### src/rtl/forward_hazard_unit_pkg.sv
// Shared encodings and shadow-entry type for the EX-stage forwarding / hazard unit.
package forward_hazard_unit_pkg;

    localparam int unsigned TAG_W = 6;
    localparam logic [TAG_W-1:0] TAG_X0 = 6'b0_00000;

    typedef enum logic [1:0] {
        FWD_RF  = 2'd0,
        FWD_WB  = 2'd1,
        FWD_MEM = 2'd2
    } fwdSel_e;

    typedef enum logic {
        StIdle = 1'b0,
        StBusy = 1'b1
    } fsmState_e;

    typedef struct packed {
        logic             valid;
        logic             regWrite;
        logic             memRead;
        logic [TAG_W-1:0] tag;
    } shadowEntry_t;

    // An entry is a forwarding candidate only if it is live and writes a register.
    function automatic logic canForward(input shadowEntry_t e);
        return e.valid & e.regWrite;
    endfunction

endpackage

### src/rtl/fwd_tag_match.sv
// Compares one ID source tag against the EX and MEM shadow tags and picks the
// forwarding source it will need one cycle later; x0 never matches.
module fwd_tag_match
    import forward_hazard_unit_pkg::*;
(
    input  logic [TAG_W-1:0] srcTag,
    input  logic             srcUsed,
    input  logic             exValid,
    input  logic [TAG_W-1:0] exTag,
    input  logic             memValid,
    input  logic [TAG_W-1:0] memTag,
    output fwdSel_e          sel
);

    always_comb begin
        sel = FWD_RF;
        if (srcUsed && (srcTag != TAG_X0)) begin
            // The EX producer is the newer one, so it wins over MEM.
            if (exValid && (exTag == srcTag)) begin
                sel = FWD_MEM;
            end else if (memValid && (memTag == srcTag)) begin
                sel = FWD_WB;
            end
        end
    end

endmodule

### src/rtl/forward_hazard_unit.sv
// EX operand-forwarding selects plus load-use and multi-cycle FPU stall control,
// driven from a private shadow of the EX/MEM/WB destination tags.
module forward_hazard_unit
    import forward_hazard_unit_pkg::*;
#(
    parameter int unsigned FPU_LAT = 8,
    parameter int unsigned CNT_W   = 4
) (
    input  logic             clk,
    input  logic             reset,
    input  logic             ID_valid,
    input  logic [TAG_W-1:0] ID_rs1,
    input  logic [TAG_W-1:0] ID_rs2,
    input  logic [TAG_W-1:0] ID_rs3,
    input  logic             ID_rs1Used,
    input  logic             ID_rs2Used,
    input  logic             ID_rs3Used,
    input  logic [TAG_W-1:0] ID_rd,
    input  logic             ID_regWrite,
    input  logic             ID_memRead,
    input  logic             ID_multicycle,
    input  logic             flush,
    output logic [1:0]       forwardA,
    output logic [1:0]       forwardB,
    output logic [1:0]       forwardC,
    output logic             stallID,
    output logic             bubbleEX,
    output logic             exHold
);

    fsmState_e    stateQ, stateD;
    logic [CNT_W-1:0] cntQ, cntD;

    shadowEntry_t exTagQ, memTagQ, wbTagQ;
    shadowEntry_t idEntry;
    fwdSel_e      selA, selB, selC;
    fwdSel_e      fwdAQ, fwdBQ, fwdCQ;

    logic idLive;
    logic busy;
    logic loadUse;
    logic unusedWb;

    assign idLive = ID_valid & ~flush;
    assign busy   = (stateQ == StBusy);

    always_comb begin
        idEntry = '0;
        if (idLive) begin
            idEntry.valid    = 1'b1;
            idEntry.regWrite = ID_regWrite;
            idEntry.memRead  = ID_memRead;
            idEntry.tag      = ID_rd;
        end
    end

    fwd_tag_match uMatchA (
        .srcTag  (ID_rs1),
        .srcUsed (ID_rs1Used & idLive),
        .exValid (canForward(exTagQ)),
        .exTag   (exTagQ.tag),
        .memValid(canForward(memTagQ)),
        .memTag  (memTagQ.tag),
        .sel     (selA)
    );

    fwd_tag_match uMatchB (
        .srcTag  (ID_rs2),
        .srcUsed (ID_rs2Used & idLive),
        .exValid (canForward(exTagQ)),
        .exTag   (exTagQ.tag),
        .memValid(canForward(memTagQ)),
        .memTag  (memTagQ.tag),
        .sel     (selB)
    );

    fwd_tag_match uMatchC (
        .srcTag  (ID_rs3),
        .srcUsed (ID_rs3Used & idLive),
        .exValid (canForward(exTagQ)),
        .exTag   (exTagQ.tag),
        .memValid(canForward(memTagQ)),
        .memTag  (memTagQ.tag),
        .sel     (selC)
    );

    // A MEM-select against a load in EX means the data is not ready yet.
    assign loadUse = exTagQ.memRead &
                     ((selA == FWD_MEM) | (selB == FWD_MEM) | (selC == FWD_MEM));

    always_ff @(posedge clk or posedge reset) begin
        if (reset) begin
            stateQ <= StIdle;
            cntQ   <= '0;
        end else begin
            stateQ <= stateD;
            cntQ   <= cntD;
        end
    end

    always_comb begin
        stateD = stateQ;
        cntD   = cntQ;
        unique case (stateQ)
            StIdle: begin
                if (!loadUse && idLive && ID_multicycle) begin
                    stateD = StBusy;
                    cntD   = CNT_W'(FPU_LAT - 2);
                end
            end
            StBusy: begin
                if (cntQ == '0) begin
                    stateD = StIdle;
                end else begin
                    cntD = cntQ - CNT_W'(1);
                end
            end
            default: begin
                stateD = StIdle;
                cntD   = '0;
            end
        endcase
    end

    always_comb begin
        exHold   = busy;
        stallID  = busy | loadUse;
        bubbleEX = ~busy & loadUse;
    end

    always_ff @(posedge clk or posedge reset) begin
        if (reset) begin
            exTagQ  <= '0;
            memTagQ <= '0;
            wbTagQ  <= '0;
            fwdAQ   <= FWD_RF;
            fwdBQ   <= FWD_RF;
            fwdCQ   <= FWD_RF;
        end else if (busy) begin
            // EX and its selects freeze; MEM sees a bubble while WB drains.
            memTagQ <= '0;
            wbTagQ  <= memTagQ;
        end else if (loadUse) begin
            exTagQ  <= '0;
            memTagQ <= exTagQ;
            wbTagQ  <= memTagQ;
            fwdAQ   <= FWD_RF;
            fwdBQ   <= FWD_RF;
            fwdCQ   <= FWD_RF;
        end else begin
            exTagQ  <= idEntry;
            memTagQ <= exTagQ;
            wbTagQ  <= memTagQ;
            fwdAQ   <= selA;
            fwdBQ   <= selB;
            fwdCQ   <= selC;
        end
    end

    // WB needs no forwarding (write-through register file); kept for pipeline visibility.
    assign unusedWb = ^wbTagQ;

    assign forwardA = fwdAQ;
    assign forwardB = fwdBQ;
    assign forwardC = fwdCQ;

endmodule

### config.mk
export PLATFORM = asap7
export DESIGN_NAME = forward_hazard_unit
export DESIGN_NICKNAME = d
export VERILOG_FILES = /design/src/rtl/forward_hazard_unit_pkg.sv /design/src/rtl/fwd_tag_match.sv /design/src/rtl/forward_hazard_unit.sv
export SDC_FILE = /design/constraint.sdc
export NUM_CORES = 1
export LEC_CHECK = 0
export CAP_MARGIN = 10
export CORE_ASPECT_RATIO = 0.7
export CORE_MARGIN = 1
export CORE_UTILIZATION = 56
export CORNER = TC
export DETAILED_ROUTE_END_ITERATION = 10
export DONT_BUFFER_PORTS = 1
export PLACE_DENSITY_LB_ADDON = 0.1
export SLEW_MARGIN = 20
export SYNTH_ARGS = -nofsm -noshare
export SYNTH_HDL_FRONTEND = slang
export SYNTH_SLANG_ARGS = --single-unit
### constraint.sdc
# times in ps, capacitances in fF
create_clock -name clk -period 315 [get_ports clk]
set_input_delay 63 -clock clk [delete_from_list [all_inputs] [get_ports clk]]
set_output_delay 63 -clock clk [all_outputs]
set_load 5 [all_outputs]
Word-level counts from Yosys, hierarchy flattened
Index checks and enable logic that the tools add are counted.
{"block": "totals", "ff_bits": 28, "in_bits": 34, "output_inout_bits": 9, "elab_cells": 75}
{"block": "classes", "n_addsub": 1, "n_eq_ne": 11, "mux": 21, "bitwise": 13, "reduce_logical": 17}
{"op": "$eq 6x6->1", "n": 6}
{"op": "$mux 9", "n": 3}
{"op": "$mux 2", "n": 9}
{"op": "$reduce_bool 6->1", "n": 3}
{"op": "$logic_and 1x1->1", "n": 11}
{"op": "$and 1x1->1", "n": 8}
{"op": "$mux 4", "n": 2}
{"op": "$pmux 4 s2", "n": 1}
{"op": "$eq 2x2->1 const B", "n": 3}
{"op": "$mux 1", "n": 5}
{"op": "$logic_not 4->1", "n": 1}
{"op": "$ne 2x2->1 const B", "n": 2}
{"op": "$sub 4x1->4 const B", "n": 1}
{"op": "$or 1x1->1", "n": 3}
{"op": "$not 1->1", "n": 2}
{"op": "$pmux 1 s2", "n": 1}
{"op": "$reduce_and 2->1", "n": 1}
{"op": "$logic_not 1->1", "n": 1}

Depth between registers and ports, before layout
Gate-level depths: netlist (run 1).
{"block": "logic_depth", "depth_word": 14, "mapped_depth": 7}

By module
From an unflattened synthesis (run 1), not the netlist that was laid out.
{"block": "hier_totals", "cells_unflattened": 182, "hier_area_um2": 26.638}
{"mod": "forward_hazard_unit", "instances": 1, "cells_each": 116, "area_each_um2": 18.065, "seq_area_each_um2": 10.614}
{"mod": "fwd_tag_match", "instances": 3, "cells_each": 22, "area_each_um2": 2.858, "seq_area_each_um2": 0.000}

Worst setup path before layout (run 1)
No wires, ideal clock.
{"block": "synth_timing", "path_kind": "register -> output", "start": "register exTagQ[2] (netlist name)", "end": "output port stallID", "t_arrival_ps": 261.0, "path_slack_ps": -9.0, "stages_incl_launch_ff": 7, "path_buffers": 1, "path_cell_list": "DFFASRHQNx1 -> XOR2x2 -> AND4x1 -> AND4x1 -> AO222x2 -> AO21x1 -> BUFx3"}
{"block": "synth_via", "elab_chain_len": 9}
{"item": "from (decl)", "line": "forward_hazard_unit.sv:34", "source": "shadowEntry_t exTagQ, memTagQ, wbTagQ;"}
{"item": "from (signal assigned)", "line": "forward_hazard_unit.sv:151", "source": "exTagQ <= idEntry;"}
{"item": "$eq 6x6->1", "line": "fwd_tag_match.sv:19", "source": "if (exValid && (exTag == srcTag)) begin"}
{"item": "$logic_and 1x1->1", "line": "fwd_tag_match.sv:19"}
{"item": "$mux 2", "line": "fwd_tag_match.sv:19"}
{"item": "$mux 2", "line": "fwd_tag_match.sv:17", "source": "if (srcUsed && (srcTag != TAG_X0)) begin"}
{"item": "$eq 2x2->1", "line": "forward_hazard_unit.sv:89", "source": "((selA == FWD_MEM) | (selB == FWD_MEM) | (selC == FWD_MEM));"}
{"item": "$or 1x1->1", "line": "forward_hazard_unit.sv:89"}
{"item": "$or 1x1->1 (*)", "line": "forward_hazard_unit.sv:89"}
{"item": "$and 1x1->1 (*)", "line": "forward_hazard_unit.sv:88", "source": "assign loadUse = exTagQ.memRead &"}
{"item": "$or 1x1->1 (*)", "line": "forward_hazard_unit.sv:127", "source": "stallID = busy | loadUse;"}
{"item": "to (decl)", "line": "forward_hazard_unit.sv:26", "source": "output logic stallID,"}
Every way passes the cells marked *; elsewhere a longest branch is shown, timed or not.

Worst setup path after layout (run 1)
{"block": "layout_timing", "start": "register exTagQ[0] (netlist name)", "end": "output port stallID"}
The elaborated chain is that of the path after synthesis.

==> Implementation_results.wiki, run 1 <==
{| class="wikitable"
! Metric !! Value
|-
| FILL cells || approximately 230
|-
| Req. time, crit path || approximately 250 ps
|-
| Wire length of the first global-routing pass || 833 µm
|-
| Grt ovf || 0
|-
| Final-report setup violation count || 3
|-
| Final hold violation count || 0
|-
| Total Routed Length || 518 µm
|-
| Num CTS Buffers || 3
|-
| Detailed placement HPWL || 433 µm
|-
| TritonCTS clock tree || done
|-
| Post-route cell area || 29.3 µm²
|-
| Cell area power density || roughly 12,000 mW/mm²
|-
| Switching Share || about two fifths
|-
| Cell Area, Synth || between 20 and 30 µm²
|-
| Die Width || 10.1 µm
|-
| Number of port buffers || 0
|-
| Critical path class || register to output pin
|-
| Post-route setup TNS || -125 ps
|-
| Fraction of registers with async set/reset || 100%
|-
| Maximum operating frequency || 2.64 GHz
|-
| Top post-synthesis cells by count || 30 x XOR2x2, 28 x DFFASRHQNx1, 23 x INVx1, 13 x AND4x1, 11 x AND2x2
|-
| Instance area after placement || approximately 29 µm²
|-
| Row count || 20
|-
| Drt initial violations || 61
|-
| Setup Slack @ Placement || -3.56 ps
|-
| Mean area per synthesized cell || ~0.15 µm²
|-
| Clock network fraction of total power || a little under an eighth
|-
| Run status || finished with violations
|-
| Detailed-routing iteration count for the pre-antenna-repair pass || 4
|-
| Instance count of the mapped netlist || around 170
|-
| Depth of the CTS H-tree || 1
|-
| Relative slew slack || 74.3%
|-
| Number of ports placed on the die boundary || 43
|-
| Synthesis Warnings || 1
|-
| Slew at the pin closest to its max-slew limit || 82.1 ps
|-
| Detail Route Antenna Nets || 0
|-
| Root Buffer Master || BUFx2
|-
| Distinct cells, synth || 27
|-
| Global-route usage over all layers || 8.61%
|-
| Number of antenna cells inserted || 0
|-
| Sequential share of power || 39.3%
|-
| Library cell occupying the most area in the post-synthesis netlist || DFFASRHQNx1
|-
| Class of the tightest hold or removal check || input port to register
|-
| Yosys reg bits || 28
|-
| Fin Hold WS || 5.74 ps
|-
| Worst Setup Start Kind || register
|-
| Unrepaired setup endpoints after global routing || true
|-
| Number of buffers inserted for hold repair after clock tree synthesis || 0
|-
| Number of buffers on the longest clock path || 2
|-
| Internal Pwr Total || 217 µW
|-
| Pin count of the biggest net entering global routing || 29
|-
| Violated checks || setup timing
|-
| Leading post-synthesis cells by cell area || DFFASRHQNx1 42%, XOR2x2 19%, AND4x1 5.2%
|-
| Area Growth Syn to Fin || 15.0%
|-
| Clock sinks || 28
|-
| Number of slew-limit violations in the final report || 0
|-
| CP endpoint kind || output pin
|-
| Sum of internal, switching and leakage power || roughly 360 µW
|-
| Total number of vias || between 1,500 and 2,000
|-
| Full die area || 77.0 µm²
|-
| Clock-pin slew on the worst setup and hold paths || between 40 and 50 ps
|-
| Most used flip-flop cell after synthesis || DFFASRHQNx1
|-
| Routed via count divided by cell count || 7.09
|-
| Residual DRC || 0
|-
| Final setup skew || around 6.5 ps
|-
| Worst ir drop on vdd || between 3 and 4 mV
|-
| Vias in the first global route || around 1,700
|-
| Critical Path Fanout Max || 4
|-
| Ratio of cells with drive above 1 in the final layout || roughly a third
|-
| Most common cell in the synthesized netlist || XOR2x2
|-
| Part of the cycle the worst path needs || 120%
|-
| Share of total power in combinational logic || roughly half
|-
| Core Box Area || 43.2 µm²
|-
| Number of nets in the final layout || 245
|-
| Leakage power of the design || between 15 and 20 nW
|-
| Max-capacitance violation count || 0
|-
| Clock insertion delay at the later pin of the skew report || ~54 ps
|-
| Initial Util || approximately three fifths
|-
| Minimum clock period || 378 ps
|-
| GP Congestion || approximately 0.6
|-
| Switching power of the nets || between 100 and 150 µW
|-
| Average wire per cell in the routed design || between 2 and 2.5 µm
|-
| Worst endpoint data arrival time || ~320 ps
|-
| Setup slack of the critical path after layout || -63.3 ps
|-
| Top cell type's share of synthesized area || approximately 42%
|-
| Register area share after synthesis || a little over two fifths
|-
| Die boundary height || 7.65 µm
|}
per-stage QoR:
| step | cells | utilization (%) |
|---|---|---|
| finish | 250 | 68.0 |
| global placement | 244 | 66.3 |
| detailed placement | 244 | 66.3 |
| CTS | 249 | 67.7 |
| global route | 250 | 68.0 |
| floorplan | 196 | - |
timing repair:
| item | 4_1_cts | 5_1_grt |
|---|---|---|
| setup buffers | 1 | 2 |
| resized for setup | 5 | 1 |
| endpoints found under the setup margin | 2 | 16 |
| pin swaps | 5 | 2 |
layout by cell type, fill, tap and decap left out, types with 2 or more instances in the layout:
cell type | netlist | layout
BUFx3 | 1 | 13
AND4x1 | 13 | 13
AO32x1 | 8 | 8
DFFASRHQNx1 | 28 | 28
OR3x1 | 8 | 8
AO21x1 | 5 | 4
INVx1 | 23 | 22
TIEHIx1 | 1 | 28
NAND2x1 | 6 | 5
BUFx2 | 3 | 3
XOR2x2 | 30 | 30
AND3x1 | 7 | 6
XNOR2x2 | 2 | 2
AOI22x1 | 2 | 2
OR4x1 | 5 | 5
AND2x2 | 11 | 11
OA211x2 | 4 | 4
OAI22x1 | 3 | 3
cell type report:
cell class | count | area (µm²) | area share [%]
Multi-Input combinational cell | 113 | 13.7 | 46.8
Tie cell | 28 | 1.22 | 4.17
Timing Repair Buffer | 14 | 1.28 | 4.37
Inverter | 23 | 1.02 | 3.48
Sequential cell | 28 | 10.6 | 36.2
Clock buffer | 3 | 0.219 | 0.746
Clock inverter | 1 | 0.0729 | 0.249
Tap cell | 40 | 1.17 | 3.98
power groups by stage:
| stage | logic [mW] | registers, mW | clock network, mW |
|---|---|---|---|
| after floorplan | 0.151 | 0.138 | 0 |
| after global placement | 0.165 | 0.142 | 0 |
| after detailed placement | 0.168 | 0.143 | 0 |
| after CTS | 0.169 | 0.140 | 0.0435 |
| after global routing | 0.183 | 0.143 | 0.0462 |
| final | 0.176 | 0.141 | 0.0427 |
flip-flops by register name (all words and copies together) (netlist names):
register / cells
forwardA: 2
memTagQ: 8
exHold: 1
forwardB: 2
cntQ: 4
forwardC: 2
exTagQ: 9
worst max-delay path, stage by stage, from the launching register on:
cell         delay (ps)
DFFASRHQNx1          83
XOR2x2               42
AND4x1               29
AND4x1               34
AO222x2              34
AO21x2               36
logic make-up after synthesis:
logic type | Yosys count | share of synthesized area, %
flip-flops | 28 | 41.6
AO/OA/AOI/OAI | 27 | 13.0
XOR/XNOR | 32 | 20.1
buffers and inverters | 27 | 5.14
AND/OR/NAND/NOR | 54 | 19.9
other | 1 | 0.171
path summary, 6_finish.rpt:
path                                         startpoint                 endpoint  slack, ps  cells after the start
max in group asynchronous                         reset  forwardC[0]$_DFFE_PP0N_        272                      2
worst min-delay path                           ID_rd[4]    exTagQ[4]$_DFFE_PP0N_          6                      1
worst max-delay path              exTagQ[0]$_DFFE_PP0N_                  stallID        -63                      5
worst min register to register  forwardB[0]$_DFFE_PP0N_  forwardB[0]$_DFFE_PP0N_         54                      1
worst max register to register    exTagQ[0]$_DFFE_PP0N_      cntQ[3]$_DFFE_PP0P_         -1                      7
min in group asynchronous                         reset      cntQ[0]$_DFFE_PP0P_         13                      2
metal layers:
layer	wire (µm)	up-vias	share of wire, %	track usage [%]
M7	0	-	0	0
M5	34	0	6.6	3.42
M6	0	0	0	0
M2	195	951	38	20.2
M1	-	647	-	-
M4	62	26	12	3.26
M3	226	149	44	15.8
Power figures use the tool's default switching activity.
==> inputs of run 2 (changes only) <==
- RECOVER_POWER: not set -> 100
==> run 2 against run 1 <==
The flow still finishes with violations (setup timing). Clock skew is essentially flat. Critical path depth did not move. Via count is 0.11% higher. Maximum frequency up 0.44%. Sequential power hardly changed. Critical endpoint unchanged. Largest cell class unchanged. Largest power group unchanged. Highest routed layer unchanged.
==> Implementation_results.wiki, run 2 (synthesis results as in run 1) <==
{| class="wikitable"
! Metric !! Value
|-
| Relative slew slack || 62.7% (was 74.3%)
|-
| Class of the tightest hold or removal check || input port to register (unchanged)
|-
| Maximum operating frequency || 2.66 GHz (was 2.64 GHz)
|-
| Final hold violation count || 0 (unchanged)
|-
| Wire length of the first global-routing pass || 833 µm (unchanged)
|-
| Number of ports placed on the die boundary || 43 (unchanged)
|-
| Max-capacitance violation count || 0 (unchanged)
|-
| Clock insertion delay at the later pin of the skew report || 54 ps (about the same)
|-
| Post-route setup TNS || -121 ps (was -125 ps)
|-
| Vias in the first global route || 1,715 (unchanged)
|-
| Unrepaired setup endpoints after global routing || true (unchanged)
|-
| Global-route usage over all layers || 8.61% (unchanged)
|-
| Sum of internal, switching and leakage power || 357 µW (was 360 µW)
|-
| Ratio of cells with drive above 1 in the final layout || 34.8% (was 35.2%)
|-
| Pin count of the biggest net entering global routing || 29 (unchanged)
|-
| Residual DRC || 0 (unchanged)
|-
| Most frequent standard cell in the layout excluding fill and tap cells || XOR2x2 (unchanged)
|-
| Full die area || 77.0 µm² (unchanged)
|-
| Total number of vias || 1,775 (was 1,773)
|-
| Cell area power density || 12,200 mW/mm² (was 12,300 mW/mm²)
|-
| Number of port buffers || 0 (unchanged)
|-
| Most frequent cells in the layout || 30 x XOR2x2, 28 x DFFASRHQNx1, 28 x TIEHIx1, 22 x INVx1, 13 x AND4x1 (was 30 x XOR2x2, 28 x DFFASRHQNx1, 28 x TIEHIx1, 22 x INVx1)
|-
| Switching Share || 40.0% (was 39.8%)
|-
| Violated checks || setup timing (unchanged)
|-
| Setup slack of the critical path after layout || -61.6 ps (was -63.3 ps)
|-
| Post-route cell area || 29.2 µm² (was 29.3 µm²)
|-
| Num CTS Buffers || 3 (unchanged)
|-
| CP endpoint kind || output pin (unchanged)
|-
| Number of buffers on the longest clock path || 2 (unchanged)
|-
| Clock network fraction of total power || 11.9% (about the same)
|-
| Clock sinks || 28 (unchanged)
|-
| Internal Pwr Total || 214 µW (was 217 µW)
|-
| Grt ovf || 0 (unchanged)
|-
| Clock-pin slew on the worst setup and hold paths || 48 ps (about the same)
|-
| Minimum clock period || 377 ps (was 378 ps)
|-
| Average wire per cell in the routed design || 2.07 µm (about the same)
|-
| TritonCTS clock tree || done (unchanged)
|-
| Part of the cycle the worst path needs || 120% (about the same)
|-
| Total Routed Length || 517 µm (was 518 µm)
|-
| Worst ir drop on vdd || 3.39 mV (was 3.41 mV)
|-
| Setup Slack @ Placement || -3.56 ps (unchanged)
|-
| Critical path class || register to output pin (unchanged)
|-
| Leakage power of the design || 18.9 nW (was 19.3 nW)
|-
| Critical Path Fanout Max || 4 (unchanged)
|-
| Req. time, crit path || 252 ps (about the same)
|-
| Switching power of the nets || 143 µW (about the same)
|-
| Worst endpoint data arrival time || 314 ps (was 315 ps)
|-
| Die boundary height || 7.65 µm (unchanged)
|-
| Number of antenna cells inserted || 0 (unchanged)
|-
| Core Box Area || 43.2 µm² (unchanged)
|-
| Worst Setup Start Kind || register (unchanged)
|-
| Detail Route Antenna Nets || 0 (unchanged)
|-
| Run status || finished with violations (unchanged)
|-
| Routed via count divided by cell count || 7.10 (was 7.09)
|-
| Die Width || 10.1 µm (unchanged)
|-
| Share of total power in combinational logic || 48.5% (was 48.9%)
|-
| Area Growth Syn to Fin || 14.6% (was 15.0%)
|-
| Final design utilization || 67.7% (was 68.0%)
|-
| Number of slew-limit violations in the final report || 0 (unchanged)
|-
| Initial Util || 59.1% (unchanged)
|-
| Detailed-routing iteration count for the pre-antenna-repair pass || 3 (was 4)
|-
| Detailed placement HPWL || 433 µm (unchanged)
|-
| Drt initial violations || 53 (was 61)
|-
| Sequential share of power || 39.5% (was 39.3%)
|-
| Row count || 20 (unchanged)
|-
| Instance area after placement || 28.6 µm² (unchanged)
|-
| Root Buffer Master || BUFx2 (unchanged)
|-
| Register ranked first by flip-flop count || exTagQ (unchanged)
|-
| Number of nets in the final layout || 245 (unchanged)
|-
| Depth of the CTS H-tree || 1 (unchanged)
|-
| Slew at the pin closest to its max-slew limit || 119 ps (was 82.1 ps)
|-
| Number of flip-flops under the largest register name || 9 (unchanged)
|-
| GP Congestion || 0.614 (unchanged)
|-
| Final setup skew || 6.48 ps (was 6.45 ps)
|-
| Largest registers || exTagQ x9, memTagQ x8, cntQ x4 (unchanged)
|-
| Final-report setup violation count || 2 (was 3)
|}
==> run 2: layout make-up <==
class                   count  area (µm²)
fillers                   236        13.9
multi-input cells         113        13.7
flip-flops and latches     28        10.6
tie cells                  28        1.22
repair buffers             14        1.20
well taps                  40        1.17
inverters                  23        1.02
clock buffers               3       0.219
clock inverters             1      0.0729
==> run 2: metal layers <==
layer | global-route usage (%) | wire [µm]
M2 | 20.2 | 196
M3 | 15.8 | 227
M4 | 3.26 | 60
M5 | 3.42 | 34
M6 | 0 | 0
M7 | 0 | 0
==> run 2: repair_timing <==
| action | 4_1_cts | 5_1_grt |
|---|---|---|
| endpoints found under the setup margin | 2 | 16 |
| setup buffers | 1 | 2 |
| pin swaps | 5 | 2 |
| hold buffers | 0 | 0 |
| endpoints found under the hold margin | 0 | 0 |
| gates cloned | 0 | 0 |
| resized for setup | 5 | 1 |
==> run 2: worst paths after layout <==
path                                    startpoint                 endpoint  slack (ps)  cells after the start
setup reg to reg             exTagQ[0]$_DFFE_PP0N_      cntQ[3]$_DFFE_PP0P_         0.2                      7
hold reg to reg            forwardB[0]$_DFFE_PP0N_  forwardB[0]$_DFFE_PP0N_          54                      1
setup / recovery             exTagQ[5]$_DFFE_PP0N_                  stallID         -62                      5
min in group asynchronous                    reset      cntQ[0]$_DFFE_PP0P_          25                      2
hold / removal                            ID_rd[4]    exTagQ[4]$_DFFE_PP0N_           6                      1
max in group asynchronous                    reset  forwardC[0]$_DFFE_PP0N_         258                      2
==> run 2: critical path, cell delays in order (launching register included) <==
cell and delay, ps:
DFFASRHQNx1 83, XOR2x2 41, AND4x1 30, AND4x1 38, AO222x2 32, AO21x2 36
==> run 2: power by group through the flow <==
stage | logic (mW) | clock network (mW) | registers (mW)
floorplan | 0.151 | 0 | 0.138
global placement | 0.165 | 0 | 0.142
detailed placement | 0.168 | 0 | 0.143
CTS | 0.169 | 0.0435 | 0.140
global route | 0.180 | 0.0462 | 0.143
finish | 0.173 | 0.0426 | 0.141
==> run 2: metrics by stage <==
step           hold slack [ps]  instances
2_1_floorplan             54.0        196
5_1_grt                   2.21        250
3_5_place_dp              57.4        244
4_1_cts                   5.63        249
6_report                  5.56        250
3_3_place_gp              56.3        244
==> inputs of run 3 (changes only) <==
- REMOVE_ABC_BUFFERS: not set -> 1
==> run 3 against run 2 <==
The flow still finishes with violations (setup timing). Non-clock buffer count unchanged. Worst hold slack gained 0.29 ps. Sequential cell count unchanged. Critical path type unchanged. Highest routed layer unchanged. Setup slack worse by 0.11 ps. Largest power group unchanged. Count of clock-buffer cells in the layout stayed put. Final cell count rose by 0.40%. Sequential share of layout area down 0.090 points. Via count increased by 2.1%. Core utilization up 0.17 points. Wire length grew 4.6%. Sequential power fell by 3%. Maximum frequency about the same.
==> Implementation_results.wiki, run 3 (synthesis results as in run 1) <==
{| class="wikitable"
! Metric !! Value
|-
| Critical Path Fanout Max || 4 (unchanged)
|-
| CP max stage delay || 84 ps (was 83 ps)
|-
| Detail Route Antenna Nets || 0 (unchanged)
|-
| Initial Util || 59.1% (unchanged)
|-
| Num CTS Buffers || 3 (unchanged)
|-
| Number of flip-flops under the largest register name || 9 (unchanged)
|-
| Slew at the pin closest to its max-slew limit || 126 ps (was 119 ps)
|-
| Full die area || 77.0 µm² (unchanged)
|-
| CP endpoint kind || output pin (unchanged)
|-
| Number of ports placed on the die boundary || 43 (unchanged)
|-
| Unrepaired setup endpoints after global routing || true (unchanged)
|-
| Minimum clock period || 377 ps (about the same)
|-
| Crit path buf inv count || 0 (unchanged)
|-
| Worst Hold End || exTagQ[7]$_DFFE_PP0N_ (was exTagQ[4]$_DFFE_PP0N_)
|-
| Cell with the largest stage delay on the worst path || DFFASRHQNx1 (unchanged)
|-
| Internal reg-to-reg setup slack || -5 ps (was 0.2 ps)
|-
| Number of slew-limit violations in the final report || 0 (unchanged)
|-
| Req. time, crit path || 252 ps (about the same)
|-
| Most frequent cells in the layout || 30 x XOR2x2, 28 x DFFASRHQNx1, 28 x TIEHIx1, 23 x INVx1, 13 x AND4x1 (was 30 x XOR2x2, 28 x DFFASRHQNx1, 28 x TIEHIx1, 22 x INVx1, 13 x AND4x1)
|-
| Area Growth Syn to Fin || 14.9% (was 14.6%)
|-
| Depth of the CTS H-tree || 1 (unchanged)
|-
| Pin count of the biggest net entering global routing || 22 (was 29)
|-
| Clock sinks || 28 (unchanged)
|-
| Vias in the first global route || 1,675 (was 1,715)
|-
| Largest registers || exTagQ x9, memTagQ x8, cntQ x4 (unchanged)
|-
| FILL cells || 233 (was 236)
|-
| Detailed-routing iteration count for the pre-antenna-repair pass || 5 (was 3)
|-
| Root Buffer Master || BUFx2 (unchanged)
|-
| Max-capacitance violation count || 0 (unchanged)
|-
| Reg-to-reg startpoint || exTagQ[0]$_DFFE_PP0N_ (unchanged)
|-
| Setup slack of the critical path after layout || -61.8 ps (was -61.6 ps)
|-
| Series of cell instances along the critical path || XOR2x2 -> AND4x1 -> AND4x1 -> AO222x2 -> AO21x2 (unchanged)
|-
| Critical path class || register to output pin (unchanged)
|-
| Row count || 20 (unchanged)
|-
| Clock-pin slew on the worst setup and hold paths || 49 ps (was 48 ps)
|-
| Global routing usage on M4 || 4.22% (was 3.26%)
|-
| GP Congestion || 0.589 (was 0.614)
|-
| Worst ir drop on vdd || 3.09 mV (was 3.39 mV)
|-
| Cell area power density || 12,100 mW/mm² (was 12,200 mW/mm²)
|-
| M2 GRT Util || 18.8% (was 20.2%)
|-
| CP most frequent cell || AND4x1 (unchanged)
|-
| Instance area after placement || 28.6 µm² (about the same)
|-
| Number of port buffers || 0 (unchanged)
|-
| Maximum operating frequency || 2.65 GHz (was 2.66 GHz)
|-
| Final setup skew || 5.95 ps (was 6.48 ps)
|-
| Worst endpoint data arrival time || 314 ps (about the same)
|-
| TritonCTS clock tree || done (unchanged)
|-
| Ratio of cells with drive above 1 in the final layout || 34.6% (was 34.8%)
|-
| Class of the tightest hold or removal check || input port to register (unchanged)
|-
| Number of buffers inserted for hold repair after clock tree synthesis || 0 (unchanged)
|-
| Wire length of the first global-routing pass || 813 µm (was 833 µm)
|-
| Detailed placement HPWL || 427 µm (was 433 µm)
|-
| Depth of the most critical reg-to-reg path || 7 (unchanged)
|-
| Post-route cell area || 29.3 µm² (was 29.2 µm²)
|-
| Average wire per cell in the routed design || 2.16 µm (was 2.07 µm)
|-
| Relative slew slack || 60.7% (was 62.7%)
|-
| Global-route usage over all layers || 8.50% (was 8.61%)
|-
| Most heavily used metal layer in global routing || M2 (unchanged)
|-
| Die Width || 10.1 µm (unchanged)
|-
| Reg2Reg Capture Point || cntQ[3]$_DFFE_PP0P_ (unchanged)
|-
| Violated checks || setup timing (unchanged)
|-
| Run status || finished with violations (unchanged)
|-
| Final-report setup violation count || 3 (was 2)
|-
| CP top delay family || flip-flops (unchanged)
|-
| Most frequent standard cell in the layout excluding fill and tap cells || XOR2x2 (unchanged)
|-
| Die boundary height || 7.65 µm (unchanged)
|-
| Number of buffers on the longest clock path || 2 (unchanged)
|-
| Routed via count divided by cell count || 7.22 (was 7.10)
|-
| Residual DRC || 0 (unchanged)
|-
| Drt initial violations || 67 (was 53)
|-
| Core Box Area || 43.2 µm² (unchanged)
|-
| Register ranked first by flip-flop count || exTagQ (unchanged)
|-
| Launch instance of the worst min-delay path || ID_regWrite (was ID_rd[4])
|-
| Number of antenna cells inserted || 0 (unchanged)
|-
| Fin Hold WS || 5.85 ps (was 5.56 ps)
|-
| Grt ovf || 0 (unchanged)
|-
| Clock insertion delay at the later pin of the skew report || 53 ps (was 54 ps)
|-
| Worst Setup Start Kind || register (unchanged)
|-
| M4 WL post-DR || 81 µm (was 60 µm)
|-
| Part of the cycle the worst path needs || 120% (about the same)
|-
| Total Routed Length || 541 µm (was 517 µm)
|-
| M3 track utilization from global routing || 15.9% (was 15.8%)
|-
| Routed M2 length || 191 µm (was 196 µm)
|-
| Final hold violation count || 0 (unchanged)
|-
| Number of cells on the worst hold path || 1 (unchanged)
|-
| Leakage power of the design || 19.0 nW (was 18.9 nW)
|-
| Number of nets in the final layout || 246 (was 245)
|-
| Total number of vias || 1,812 (was 1,775)
|-
| DR WL M3 || 236 µm (was 227 µm)
|}
## run 3: per-stage QoR
stage	worst slack, ps	total power, mW	util, %	TNS (ps)	instances
floorplan	-13.2	0.278	-	-29.8	192
global placement	-3.97	0.309	66.3	-4.41	244
detailed placement	-7.11	0.312	66.3	-11.1	244
CTS	-61.2	0.357	68.0	-125	251
global route	-68.4	0.366	67.9	-160	251
finish	-61.8	0.356	67.9	-128	251
## run 3: worst max path at each step
stage	startpoint	end	slack, ps	cells after the start
after CTS	exTagQ[5]$_DFFE_PP0N_	stallID	-61	5
after detailed placement	exTagQ[5]$_DFFE_PP0N_	bubbleEX	-7	5
final	exTagQ[0]$_DFFE_PP0N_	stallID	-62	5
after global routing	exTagQ[0]$_DFFE_PP0N_	stallID	-68	5
after floorplan	exHold$_DFF_PP0_	forwardB[0]$_DFFE_PP0N_	-13	4
after global placement	exTagQ[5]$_DFFE_PP0N_	bubbleEX	-4	5
## run 3: cell type report
| cell class | count | area, µm² | area share, % |
|---|---|---|---|
| timing repair buffer | 14 | 1.18 | 4.03 |
| inverter | 23 | 1.01 | 3.43 |
| tie | 28 | 1.22 | 4.18 |
| clock buffer | 3 | 0.219 | 0.746 |
| sequential | 28 | 10.6 | 36.2 |
| clock inverter | 1 | 0.0729 | 0.249 |
| multi-input combinational | 114 | 13.8 | 47.2 |
| tap | 40 | 1.17 | 3.98 |
## run 3: timing repair
item                                    CTS  global route
resized for setup                         4             0
endpoints found under the setup margin    6             3
endpoints found under the hold margin     0             0
setup buffers                             3             0
pin swaps                                 7             1
cloned                                    1             0
## run 3: layer usage
metal	share of wire (%)	up-vias
M7	0	-
M6	0	0
M5	5.9	0
M4	15	24
M3	44	166
M2	35	972
M1	-	650
## run 3: power by group
| group | switching (mW) | internal (mW) | leakage, nW |
|---|---|---|---|
| Clock | 0.0318 | 0.0113 | 0.281 |
| Sequential | 0.0282 | 0.109 | 4.23 |
| Combinational | 0.0830 | 0.0923 | 14.5 |
